### config.mk
export PLATFORM = asap7
export DESIGN_NAME = counter_up_dwn
export DESIGN_NICKNAME = d
export VERILOG_FILES = /design/src/rtl/counter_up_dwn.sv
export SDC_FILE = /design/constraint.sdc
export NUM_CORES = 1
export LEC_CHECK = 0
export BUFFER_PORTS_ARGS = -buffer_cell BUFx3_ASAP7_75t_R
export CAP_MARGIN = 40
export CORE_AREA = 1 1 5.1 5.3
export CORNER = TC
export CTS_BUF_LIST = BUFx4_ASAP7_75t_R
export DETAILED_ROUTE_END_ITERATION = 8
export DIE_AREA = 0 0 6.1 6.3
export GPL_TIMING_DRIVEN = 0
export PLACE_DENSITY = 0.44
export SYNTH_ARGS = -nofsm -noshare
export SYNTH_HDL_FRONTEND = slang
export SYNTH_SLANG_ARGS = --single-unit
### constraint.sdc
# times in ps, capacitances in fF
create_clock -name clk -period 440 [get_ports clk]
set_input_delay 44 -clock clk [delete_from_list [all_inputs] [get_ports clk]]
set_output_delay 44 -clock clk [all_outputs]
set_load 5 [all_outputs]
### src/rtl/counter_up_dwn.sv
// counter_up_dwn: free-running WIDTH-bit up/down counter with a synchronous,
// active-high clear on rstn. The count wraps modulo 2^WIDTH in both
// directions. count_out is taken straight from the register, so no input
// reaches it combinationally.
//
// Control: no handshake. rstn and up_dwn are sampled at every rising edge of
// clk. rstn=1 takes priority and loads zero. Otherwise up_dwn=1 adds one and
// up_dwn=0 subtracts one. The result is visible just after that edge.
module counter_up_dwn #(
   parameter int WIDTH = 4
) (
   input  logic             clk,
   input  logic             rstn,
   input  logic             up_dwn,
   output logic [WIDTH-1:0] count_out
);

   localparam logic [WIDTH-1:0] ONE = WIDTH'(1);

   logic [WIDTH-1:0] cnt;
   logic [WIDTH-1:0] cnt_next;

   // Next count: natural WIDTH-bit wrap gives the modulo behaviour both ways.
   always_comb begin
      cnt_next = cnt;
      if (up_dwn) begin
         cnt_next = cnt + ONE;
      end else begin
         cnt_next = cnt - ONE;
      end
   end

   // Count register: the clear wins over counting on any edge where it is high.
   always_ff @(posedge clk) begin
      if (rstn) begin
         cnt <= '0;
      end else begin
         cnt <= cnt_next;
      end
   end

   assign count_out = cnt;

endmodule

==> results.txt, run 1 <==
----------------------------------------------------
[Timing]
  Final Critical Period ... 196 ps
  Tightest Pin Transition ... 45.9 ps
  Setup violators final ... 0
  Hold violation count in the final report ... 0
  Final Slew Violations ... 0
  Final worst-path cycle share ... 44.6%
  RSZ-0062 raised after global routing ... no
  Worst hold slack ... 10.2 ps
  Worst Slack Setup Final ... 244 ps
  Max-slew headroom ... 85.6%
  Maximum clock skew at final layout ... approximately 0.82 ps
  Post-route setup TNS ... 0 ps
  Maximum clock frequency ... 5100 MHz

[Detailed routing]
  Average detailed-routed wire length per instance ... 0.817 µm
  First drt pass iteration count ... 2
  Number of vias per cell ... 3.13
  DRC Markers ... 0
  Detailed-route wire length ... 49 µm
  Remaining antenna violation count after routing ... 0
  Routed via count ... 188
  1st-iter DRT viols ... 14

[Power and ir drop]
  Internal power ... 32.7 µW
  Part of the power in the clock network ... 35.1%
  Power density over cell area ... 10,100 nW/µm²
  Sw Share ... 29.0%
  Seq pwr share ... 32.7%
  Total leakage power ... approximately 3.4 nW
  Final total power ... 46.1 µW
  Combinational group share of total power ... 32.2%
  Net Sw Power ... ~13 µW
  Maximum vdd drop ... 0.00140 V

[Finish]
  Filler-free cell count of the finished design ... 60
  Share of cells above drive strength 1 ... 60.0%
  Cell area after layout ... 4.58 µm²
  Largest register FFs ... 4
  Area growth from synthesis to final layout ... 59.4%
  Filler cell count ... 81
  Final layout net count ... 36
  Core utilization of the finished layout ... 27.9%
  Number of inserted diodes ... 0

[Floorplan]
  Site Rows ... 15
  Number of top-level pins ... 7
  Die Wd ... 6.10 µm
  Die area ... a little under 40 µm²
  Initial cell density of the core ... between 10% and 20%
  Core box area ... 16.4 µm²
  Die Span Y ... 6.30 µm

[Critical path]
  Arrival time of the worst setup path ... between 200 and 250 ps
  Max Fanout on Critical Path ... 3
  Crit Path Class ... reg2reg
  Worst reg2reg path endpoint ... count_out[2]
  Slack of the worst reg-to-reg path ... 244 ps
  Setup crit start kind ... flop
  R2R depth ... 5
  Type of destination of the critical path ... flop
  Worst Setup EP ... count_out[2]
  Reg2reg start ... count_out[0]
  Critical path startpoint ... count_out[0]
  Required time of the critical path ... between 400 and 500 ps

[Global route]
  Number of global-route vias before repair ... between 200 and 250
  Maximum number of pins on one net before global-route repair ... 4
  Aggregate global routing overflow ... 0
  GRT Overall Usage ... 1.98%
  First-pass GRT wire length ... 79 µm

[Synth]
  Warnings from Yosys ... 1
  Synth async-reset ratio ... 0%
  Share of the yosys chip area belonging to registers ... 40.6%
  Library cell with the largest summed area after synthesis ... DFFHQNx1
  Most used flip-flop cell after synthesis ... DFFHQNx1
  Area of the mapped netlist ... 2.87 µm²
  Syn_nets ... 25
  Largest cells by area after synthesis ... DFFHQNx1, AND4x2, FAx1, AND2x2, INVx2
  Commonest cells in the netlist ... DFFHQNx1, INVx2, AND2x2, AND4x2, INVx1
  Number of register bits inferred by synthesis ... 4
  Number of library cell types mapped by synthesis ... 13
  Share of the synthesized area in the top cell type ... about two fifths
  Top-count cell post-synth ... DFFHQNx1
  Mean Syn Cell Area ... 0.137 µm²
  Gate count of the mapped netlist ... 21

[Placement]
  Total cell area at the placement stage ... 4.27 µm²
  Global placement routability congestion ... about 0.46
  Placed Cells ... 57
  Estimated wirelength of the detail-placed design ... ~43 µm
  Port Buffer Count ... 6
  Worst-case setup slack after placement ... 243 ps

[Clocking]
  Number of H-tree levels ... 1
  Clock buffer depth ... 2
  CTS buffer count ... 3
  Clock tree from TritonCTS ... built
  Number of cells upsized or downsized after cts ... 0
  Worst-skew pair later-pin latency ... 44 ps
  CTS Hold Bufs ... 0
  Total setup buffers inserted after CTS ... 0
  Sink Count ... 4
  Clock-pin slew of the registers on the worst-case setup and hold paths ... 10 ps
  Clk Tree Root Cell ... BUFx4

[Worst hold path]
  Type of the most critical hold path ... in2reg
  Hold-critical path depth ... 2
  Startpoint of the worst hold path ... rstn

[Outcome]
  Status ... complete, no violations

[Run]
  Number of max-capacitance violations reported ... 0

----------------------------------------------------
-- critical path, cell delays in order (launching register included) --
cell and delay [ps]:
DFFHQNx1 60, INVx2 17, FAx1 32, XNOR2x1 28, XNOR2x2 36, AND2x2 19
-- cells in the final DEF (no fill, tap or decap), drive strengths merged --
master and count:
AND2 2, AND4 2, AOI21 1, BUF 9, DFFHQN 4, FA 1
INV 6, NOR2 1, OAI21 1, OR3 1, XNOR2 2
-- worst min path at each step --
stage	to	slack (ps)
2_1_floorplan	count_out[3]	39
3_3_place_gp	count_out[3]	58
3_5_place_dp	count_out[3]	57
4_1_cts	count_out[3]	10
5_1_grt	count_out[3]	11
6_report	count_out[3]	10
-- power groups by stage --
| stage | Combinational, mW | Sequential (mW) | Clock [mW] |
|---|---|---|---|
| floorplan | 0.0111 | 0.0152 | 0 |
| global placement | 0.0149 | 0.0153 | 0 |
| detailed placement | 0.0149 | 0.0154 | 0 |
| CTS | 0.0150 | 0.0151 | 0.0165 |
| global route | 0.0155 | 0.0152 | 0.0170 |
| finish | 0.0148 | 0.0151 | 0.0162 |
-- kinds of logic after synthesis --
kind of cell	share of synthesized area, %
buffers and inverters	12.2
and+or+nand+nor	20.3
DFF	40.6
AOI/OAI and AO/OA	8.12
xor gates and xnor gates	11.7
adders and majority gates	7.11
-- layer usage --
| layer | GRT usage, % | wire length [µm] | vias up |
|---|---|---|---|
| M2 | 2.56 | 13 | 90 |
| M7 | 0 | 0 | - |
| M5 | 3.70 | 7 | 0 |
| M4 | 0.573 | 4 | 6 |
| M1 | - | - | 78 |
| M3 | 3.17 | 23 | 14 |
| M6 | 0 | 0 | 0 |
-- layout make-up --
type,instances,area [µm²],area share [%]
Tap cell,30,0.875,19.1
Inverter,6,0.350,7.64
Multi-Input combinational cell,11,1.36,29.6
Timing Repair Buffer,6,0.525,11.5
Clock buffer,3,0.306,6.69
Sequential cell,4,1.17,25.5
No activity file was read; power rests on OpenSTA's default activity.
==> inputs of run 2 (changes only) <==
==> constraint.sdc (replaced) <==
# times in ps, capacitances in fF
create_clock -name clk -period 192 [get_ports clk]
set_input_delay 19.2 -clock clk [delete_from_list [all_inputs] [get_ports clk]]
set_output_delay 19.2 -clock clk [all_outputs]
set_load 5 [all_outputs]
==> results.txt, run 2 (synthesis gave the netlist of run 1 again) <==
----------------------------------------------------
[Critical path]
  Setup crit start kind ... flop (unchanged)
  Max Fanout on Critical Path ... 2 (was 3)
  Slack of the worst reg-to-reg path ... 2 ps (was 244 ps)
  Type of destination of the critical path ... flop (unchanged)
  Critical path startpoint ... count_out[0] (unchanged)
  Reg2reg start ... count_out[0] (unchanged)
  Arrival time of the worst setup path ... 231 ps (was 237 ps)
  Crit Path Class ... reg2reg (unchanged)
  Worst reg2reg path endpoint ... count_out[2] (unchanged)
  Required time of the critical path ... 233 ps (was 481 ps)
  R2R depth ... 5 (unchanged)

[Finish]
  Area growth from synthesis to final layout ... 68.0% (was 59.4%)
  Cell area after layout ... 4.83 µm² (was 4.58 µm²)
  Share of cells above drive strength 1 ... 63.6% (was 60.0%)
  Number of inserted diodes ... 0 (unchanged)
  Largest register FFs ... 4 (unchanged)
  Core utilization of the finished layout ... 29.4% (was 27.9%)
  Final layout net count ... 39 (was 36)
  Filler cell count ... 86 (was 81)
  Leading cell type in the layout, fill and taps excluded ... BUFx3 (unchanged)
  Commonest non-fill, non-tap cells in the layout ... BUFx3, DFFHQNx1, INVx2, BUFx4 (unchanged)

[Timing]
  Tightest Pin Transition ... 48.6 ps (was 45.9 ps)
  Maximum clock frequency ... 5260 MHz (was 5100 MHz)
  Final worst-path cycle share ... 99.0% (was 44.6%)
  Max-slew headroom ... 84.8% (was 85.6%)
  Final Critical Period ... 190 ps (was 196 ps)
  Worst hold slack ... 1.86 ps (was 10.2 ps)
  Hold violation count in the final report ... 0 (unchanged)
  Post-route setup TNS ... 0 ps (unchanged)
  RSZ-0062 raised after global routing ... yes (was no)
  Maximum clock skew at final layout ... 0.865 ps (was 0.820 ps)
  Final Slew Violations ... 0 (unchanged)
  Worst Slack Setup Final ... 1.85 ps (was 244 ps)
  Setup violators final ... 0 (unchanged)

[Clocking]
  Clk Tree Root Cell ... BUFx4 (unchanged)
  Worst-skew pair later-pin latency ... 44 ps (about the same)
  Sink Count ... 4 (unchanged)
  Number of H-tree levels ... 1 (unchanged)
  Clock-pin slew of the registers on the worst-case setup and hold paths ... 10 ps (about the same)
  Clock tree from TritonCTS ... built (unchanged)
  Clock buffer depth ... 2 (unchanged)
  Number of cells upsized or downsized after cts ... 0 (unchanged)
  CTS buffer count ... 3 (unchanged)

[Run]
  Number of max-capacitance violations reported ... 0 (unchanged)

[Floorplan]
  Initial cell density of the core ... 17.5% (unchanged)
  Die Wd ... 6.10 µm (unchanged)
  Site Rows ... 15 (unchanged)
  Die area ... 38.4 µm² (unchanged)
  Number of top-level pins ... 7 (unchanged)
  Core box area ... 16.4 µm² (unchanged)
  Die Span Y ... 6.30 µm (unchanged)

[Worst hold path]
  Hold Path End ... count_out[3] (unchanged)
  Startpoint of the worst hold path ... rstn (unchanged)
  Type of the most critical hold path ... in2reg (unchanged)
  Hold-critical path depth ... 3 (was 2)

[Power and ir drop]
  Power density over cell area ... 22,300 nW/µm² (was 10,100 nW/µm²)
  Total leakage power ... 3.67 nW (was 3.38 nW)
  Maximum vdd drop ... 0.00342 V (was 0.00140 V)

[Placement]
  Estimated wirelength of the detail-placed design ... 45.7 µm (was 42.5 µm)
  Worst-case setup slack after placement ... -2.31 ps (was 243 ps)
  Port Buffer Count ... 6 (unchanged)
  Global placement routability congestion ... 0.457 (unchanged)
  Total cell area at the placement stage ... 4.27 µm² (unchanged)

[Detailed routing]
  Number of vias per cell ... 3.44 (was 3.13)
  Routed via count ... 217 (was 188)
  Average detailed-routed wire length per instance ... 0.873 µm (was 0.817 µm)
  DRC Markers ... 0 (unchanged)
  First drt pass iteration count ... 2 (unchanged)
  1st-iter DRT viols ... 11 (was 14)
  Remaining antenna violation count after routing ... 0 (unchanged)
  Detailed-route wire length ... 55 µm (was 49 µm)

[Global route]
  Maximum number of pins on one net before global-route repair ... 4 (unchanged)
  M3 routing resource usage after global routing ... 3.82% (was 3.17%)
  Busiest metal layer after global routing ... M3 (was M5)
  M2 usage in global routing ... 2.87% (was 2.56%)
  M4 capacity usage during global routing ... 0.803% (was 0.573%)
  GRT Overall Usage ... 2.14% (was 1.98%)
  Number of global-route vias before repair ... 231 (was 205)
  Aggregate global routing overflow ... 0 (unchanged)
  First-pass GRT wire length ... 90 µm (was 79 µm)

[Outcome]
  Status ... complete, no violations (unchanged)

----------------------------------------------------
-- run 2: cell type report --
class	instances	area [µm²]	area share [%]
sequential	4	1.17	24.2
timing repair buffer	9	0.773	16.0
inverter	6	0.350	7.25
clock buffer	3	0.306	6.34
multi-input combinational	11	1.36	28.1
tap	30	0.875	18.1
-- run 2: layer usage --
layer  routed length (µm)  share of wire (%)  vias up
M1                      -                  -       84
M2                     14                 25      113
M3                     28                 51       14
M4                      6                 11        6
M5                      6                 11        0
M6                      0                  0        0
M7                      0                  0        -
-- run 2: critical path: stages (launching register included) --
cell,delay (ps)
DFFHQNx1,57
INVx2,15
FAx1,31
XNOR2x1,28
XNOR2x2,36
AND2x2,19
-- run 2: worst max-delay path by stage --
stage / slack [ps] / depth (start not counted) / to
2_1_floorplan: -9 / 5 / count_out[2]
3_3_place_gp: -1 / 5 / count_out[2]
3_5_place_dp: -2 / 5 / count_out[2]
4_1_cts: 2 / 5 / count_out[2]
5_1_grt: -3 / 5 / count_out[2]
6_report: 2 / 5 / count_out[2]
-- run 2: report_power, final --
group,total (mW),leakage (nW),internal (mW),switching (mW)
clock network,0.0370,0.358,0.0277,0.00934
registers,0.0345,0.909,0.0312,0.00334
logic,0.0361,2.41,0.0173,0.0188
total,0.108,3.67,0.0761,0.0315
-- run 2: repair_timing --
item	CTS	global route
pin swaps	0	1
setup buffers	1	1
endpoints found under the setup margin	1	1
hold buffers	1	0
hold endpoints to repair	2	0
-- run 2: through the flow --
step,power [mW],instances
2_1_floorplan,0.0602,21
3_3_place_gp,0.0692,57
3_5_place_dp,0.0697,57
4_1_cts,0.108,62
5_1_grt,0.111,63
6_report,0.108,63
==> inputs of run 3 (changes only) <==
==> config.mk (replaced) <==
export PLATFORM = asap7
export DESIGN_NAME = counter_up_dwn
export DESIGN_NICKNAME = d
export VERILOG_FILES = /design/src/rtl/counter_up_dwn.sv
export SDC_FILE = /design/constraint.sdc
export NUM_CORES = 1
export LEC_CHECK = 0
export CAP_MARGIN = 40
export CORE_AREA = 1 1 5.1 5.3
export CORNER = TC
export CTS_BUF_LIST = BUFx4_ASAP7_75t_R
export DETAILED_ROUTE_END_ITERATION = 8
export DIE_AREA = 0 0 6.1 6.3
export DONT_BUFFER_PORTS = 1
export GPL_TIMING_DRIVEN = 0
export PLACE_DENSITY = 0.4
export SYNTH_ARGS = -nofsm -noshare
export SYNTH_HDL_FRONTEND = slang
export SYNTH_SLANG_ARGS = --single-unit
==> constraint.sdc (replaced) <==
# times in ps, capacitances in fF
create_clock -name clk -period 240 [get_ports clk]
set_input_delay 24 -clock clk [delete_from_list [all_inputs] [get_ports clk]]
set_output_delay 24 -clock clk [all_outputs]
set_load 5 [all_outputs]
==> results.txt, run 3 (synthesis gave the netlist of run 1 again) <==
----------------------------------------------------
[Floorplan]
  Initial cell density of the core ... 17.5% (unchanged)
  Die Span Y ... 6.30 µm (unchanged)
  Die area ... 38.4 µm² (unchanged)
  Number of top-level pins ... 7 (unchanged)
  Site Rows ... 15 (unchanged)
  Core box area ... 16.4 µm² (unchanged)
  Die Wd ... 6.10 µm (unchanged)

[Clocking]
  Worst-skew pair later-pin latency ... 44 ps (about the same)
  Sink Count ... 4 (unchanged)
  Clock tree from TritonCTS ... built (unchanged)
  CTS buffer count ... 3 (unchanged)
  Clock-pin slew of the registers on the worst-case setup and hold paths ... 10 ps (about the same)
  Clock buffer depth ... 2 (unchanged)
  Number of cells upsized or downsized after cts ... 0 (unchanged)
  Number of H-tree levels ... 1 (unchanged)
  Clk Tree Root Cell ... BUFx4 (unchanged)

[Global route]
  Aggregate global routing overflow ... 0 (unchanged)
  First-pass GRT wire length ... 79 µm (was 90 µm)
  Number of global-route vias before repair ... 202 (was 231)
  GRT Overall Usage ... 1.90% (was 2.14%)
  Maximum number of pins on one net before global-route repair ... 4 (unchanged)

[Run]
  Number of max-capacitance violations reported ... 0 (unchanged)

[Finish]
  Share of cells above drive strength 1 ... 55.6% (was 63.6%)
  Filler-free cell count of the finished design ... 57 (was 63)
  Largest register FFs ... 4 (unchanged)
  Leading cell type in the layout, fill and taps excluded ... DFFHQNx1 (was BUFx3)
  Number of inserted diodes ... 0 (unchanged)
  Area growth from synthesis to final layout ... 48.7% (was 68.0%)
  Commonest non-fill, non-tap cells in the layout ... DFFHQNx1, INVx2, BUFx4, BUFx2 (was BUFx3, DFFHQNx1, INVx2, BUFx4)
  Core utilization of the finished layout ... 26.0% (was 29.4%)
  Final layout net count ... 33 (was 39)
  Cell area after layout ... 4.27 µm² (was 4.83 µm²)

[Critical path]
  Critical path, cell by cell ... INVx2 -> FAx1 -> XNOR2x1 -> XNOR2x2 -> AND2x2 (unchanged)
  Max Fanout on Critical Path ... 3 (was 2)
  Type of destination of the critical path ... flop (unchanged)
  Master of the slowest instance on the critical path ... DFFHQNx1 (unchanged)
  Dominant delay contributor by cell family on the critical path ... XOR/XNOR gates (unchanged)
  Required time of the critical path ... 281 ps (was 233 ps)
  Arrival time of the worst setup path ... 249 ps (was 231 ps)
  CP Buf/Inv Count ... 1 (unchanged)
  Crit Path Class ... reg2reg (unchanged)
  Setup crit start kind ... flop (unchanged)
  R2R depth ... 5 (unchanged)
  Levels on crit path ... 5 (unchanged)
  Slowest cell delay on critical path ... 59 ps (was 57 ps)

[Detailed routing]
  Remaining antenna violation count after routing ... 0 (unchanged)
  1st-iter DRT viols ... 0 (was 11)
  Detailed-routed wire length on M3 ... 21 µm (was 28 µm)
  Average detailed-routed wire length per instance ... 0.825 µm (was 0.873 µm)
  First drt pass iteration count ... 1 (was 2)
  Wire length on M4 ... 10 µm (was 6 µm)
  Routed via count ... 179 (was 217)
  DRC Markers ... 0 (unchanged)
  Number of vias per cell ... 3.14 (was 3.44)
  Routed length on M2 ... 11 µm (was 14 µm)
  Detailed-route wire length ... 47 µm (was 55 µm)

[Power and ir drop]
  Sw Share ... 29.6% (was 29.3%)
  Combinational group share of total power ... 28.6% (was 33.5%)
  Internal power ... 56.6 µW (was 76.1 µW)
  Part of the power in the clock network ... 37.1% (was 34.4%)
  Net Sw Power ... 23.8 µW (was 31.5 µW)
  Power density over cell area ... 18,800 nW/µm² (was 22,300 nW/µm²)
  Final total power ... 80.3 µW (was 108 µW)
  Seq pwr share ... 34.4% (was 32.1%)
  Maximum vdd drop ... 0.00285 V (was 0.00342 V)
  Total leakage power ... 2.90 nW (was 3.67 nW)

[Timing]
  Final worst-path cycle share ... 86.9% (was 99.0%)
  Maximum clock skew at final layout ... 0.920 ps (was 0.865 ps)
  RSZ-0062 raised after global routing ... no (was yes)
  Maximum clock frequency ... 4800 MHz (was 5260 MHz)
  Worst hold slack ... 4.44 ps (was 1.86 ps)
  Post-route setup TNS ... 0 ps (unchanged)
  Max-slew headroom ... 83.7% (was 84.8%)
  Tightest Pin Transition ... 52.2 ps (was 48.6 ps)
  Worst Slack Setup Final ... 31.5 ps (was 1.85 ps)
  Final Slew Violations ... 0 (unchanged)
  Setup violators final ... 0 (unchanged)
  Final Critical Period ... 209 ps (was 190 ps)
  Hold violation count in the final report ... 0 (unchanged)

[Placement]
  Estimated wirelength of the detail-placed design ... 35.3 µm (was 45.7 µm)
  Worst-case setup slack after placement ... 29.2 ps (was -2.31 ps)
  Total cell area at the placement stage ... 3.75 µm² (was 4.27 µm²)
  Global placement routability congestion ... 0.457 (unchanged)
  Port Buffer Count ... 0 (was 6)
  Placed Cells ... 51 (was 57)

[Worst hold path]
  Type of the most critical hold path ... in2reg (unchanged)
  Hold-critical path depth ... 3 (unchanged)

[Outcome]
  Status ... complete, no violations (unchanged)

----------------------------------------------------
==> run 3: power by group through the flow <==
stage | registers (mW) | clock network [mW] | logic, mW
6_report | 0.0276 | 0.0298 | 0.0229
2_1_floorplan | 0.0278 | 0 | 0.0203
5_1_grt | 0.0278 | 0.0317 | 0.0241
4_1_cts | 0.0276 | 0.0297 | 0.0232
3_5_place_dp | 0.0280 | 0 | 0.0215
3_3_place_gp | 0.0281 | 0 | 0.0216
==> run 3: worst min-delay path: cells and delay by family <==
family,cells,cell delay [ps]
and+or+nand+nor,1,14
buffers and inverters,1,4
adders and majority gates,1,18
==> run 3: final cells by class <==
| cell class | instances | area, µm² |
|---|---|---|
| multi-input cells | 11 | 1.36 |
| fillers | 81 | 12.1 |
| clock buffers | 3 | 0.306 |
| inverters | 6 | 0.350 |
| repair buffers | 3 | 0.219 |
| well taps | 30 | 0.875 |
| flip-flops and latches | 4 | 1.17 |
==> run 3: path summary, 6_finish.rpt <==
kind                  end  slack, ps         start
max          count_out[2]         31  count_out[0]
min          count_out[1]          4        up_dwn
max reg2reg  count_out[2]         31  count_out[0]
min reg2reg  count_out[0]         69  count_out[0]
==> run 3: timing repair <==
action,in CTS,in global routing
setup buffers,0,0
endpoints found under the hold margin,4,0
hold buffers,3,0
==> run 3: metal layers <==
layer,vias up,share of wire (%),global-route usage (%)
M1,72,-,-
M3,16,45,3.17
M6,0,0,0
M7,-,0,0
M2,86,23,2.35
M5,0,6.4,1.52
M4,5,21,2.64
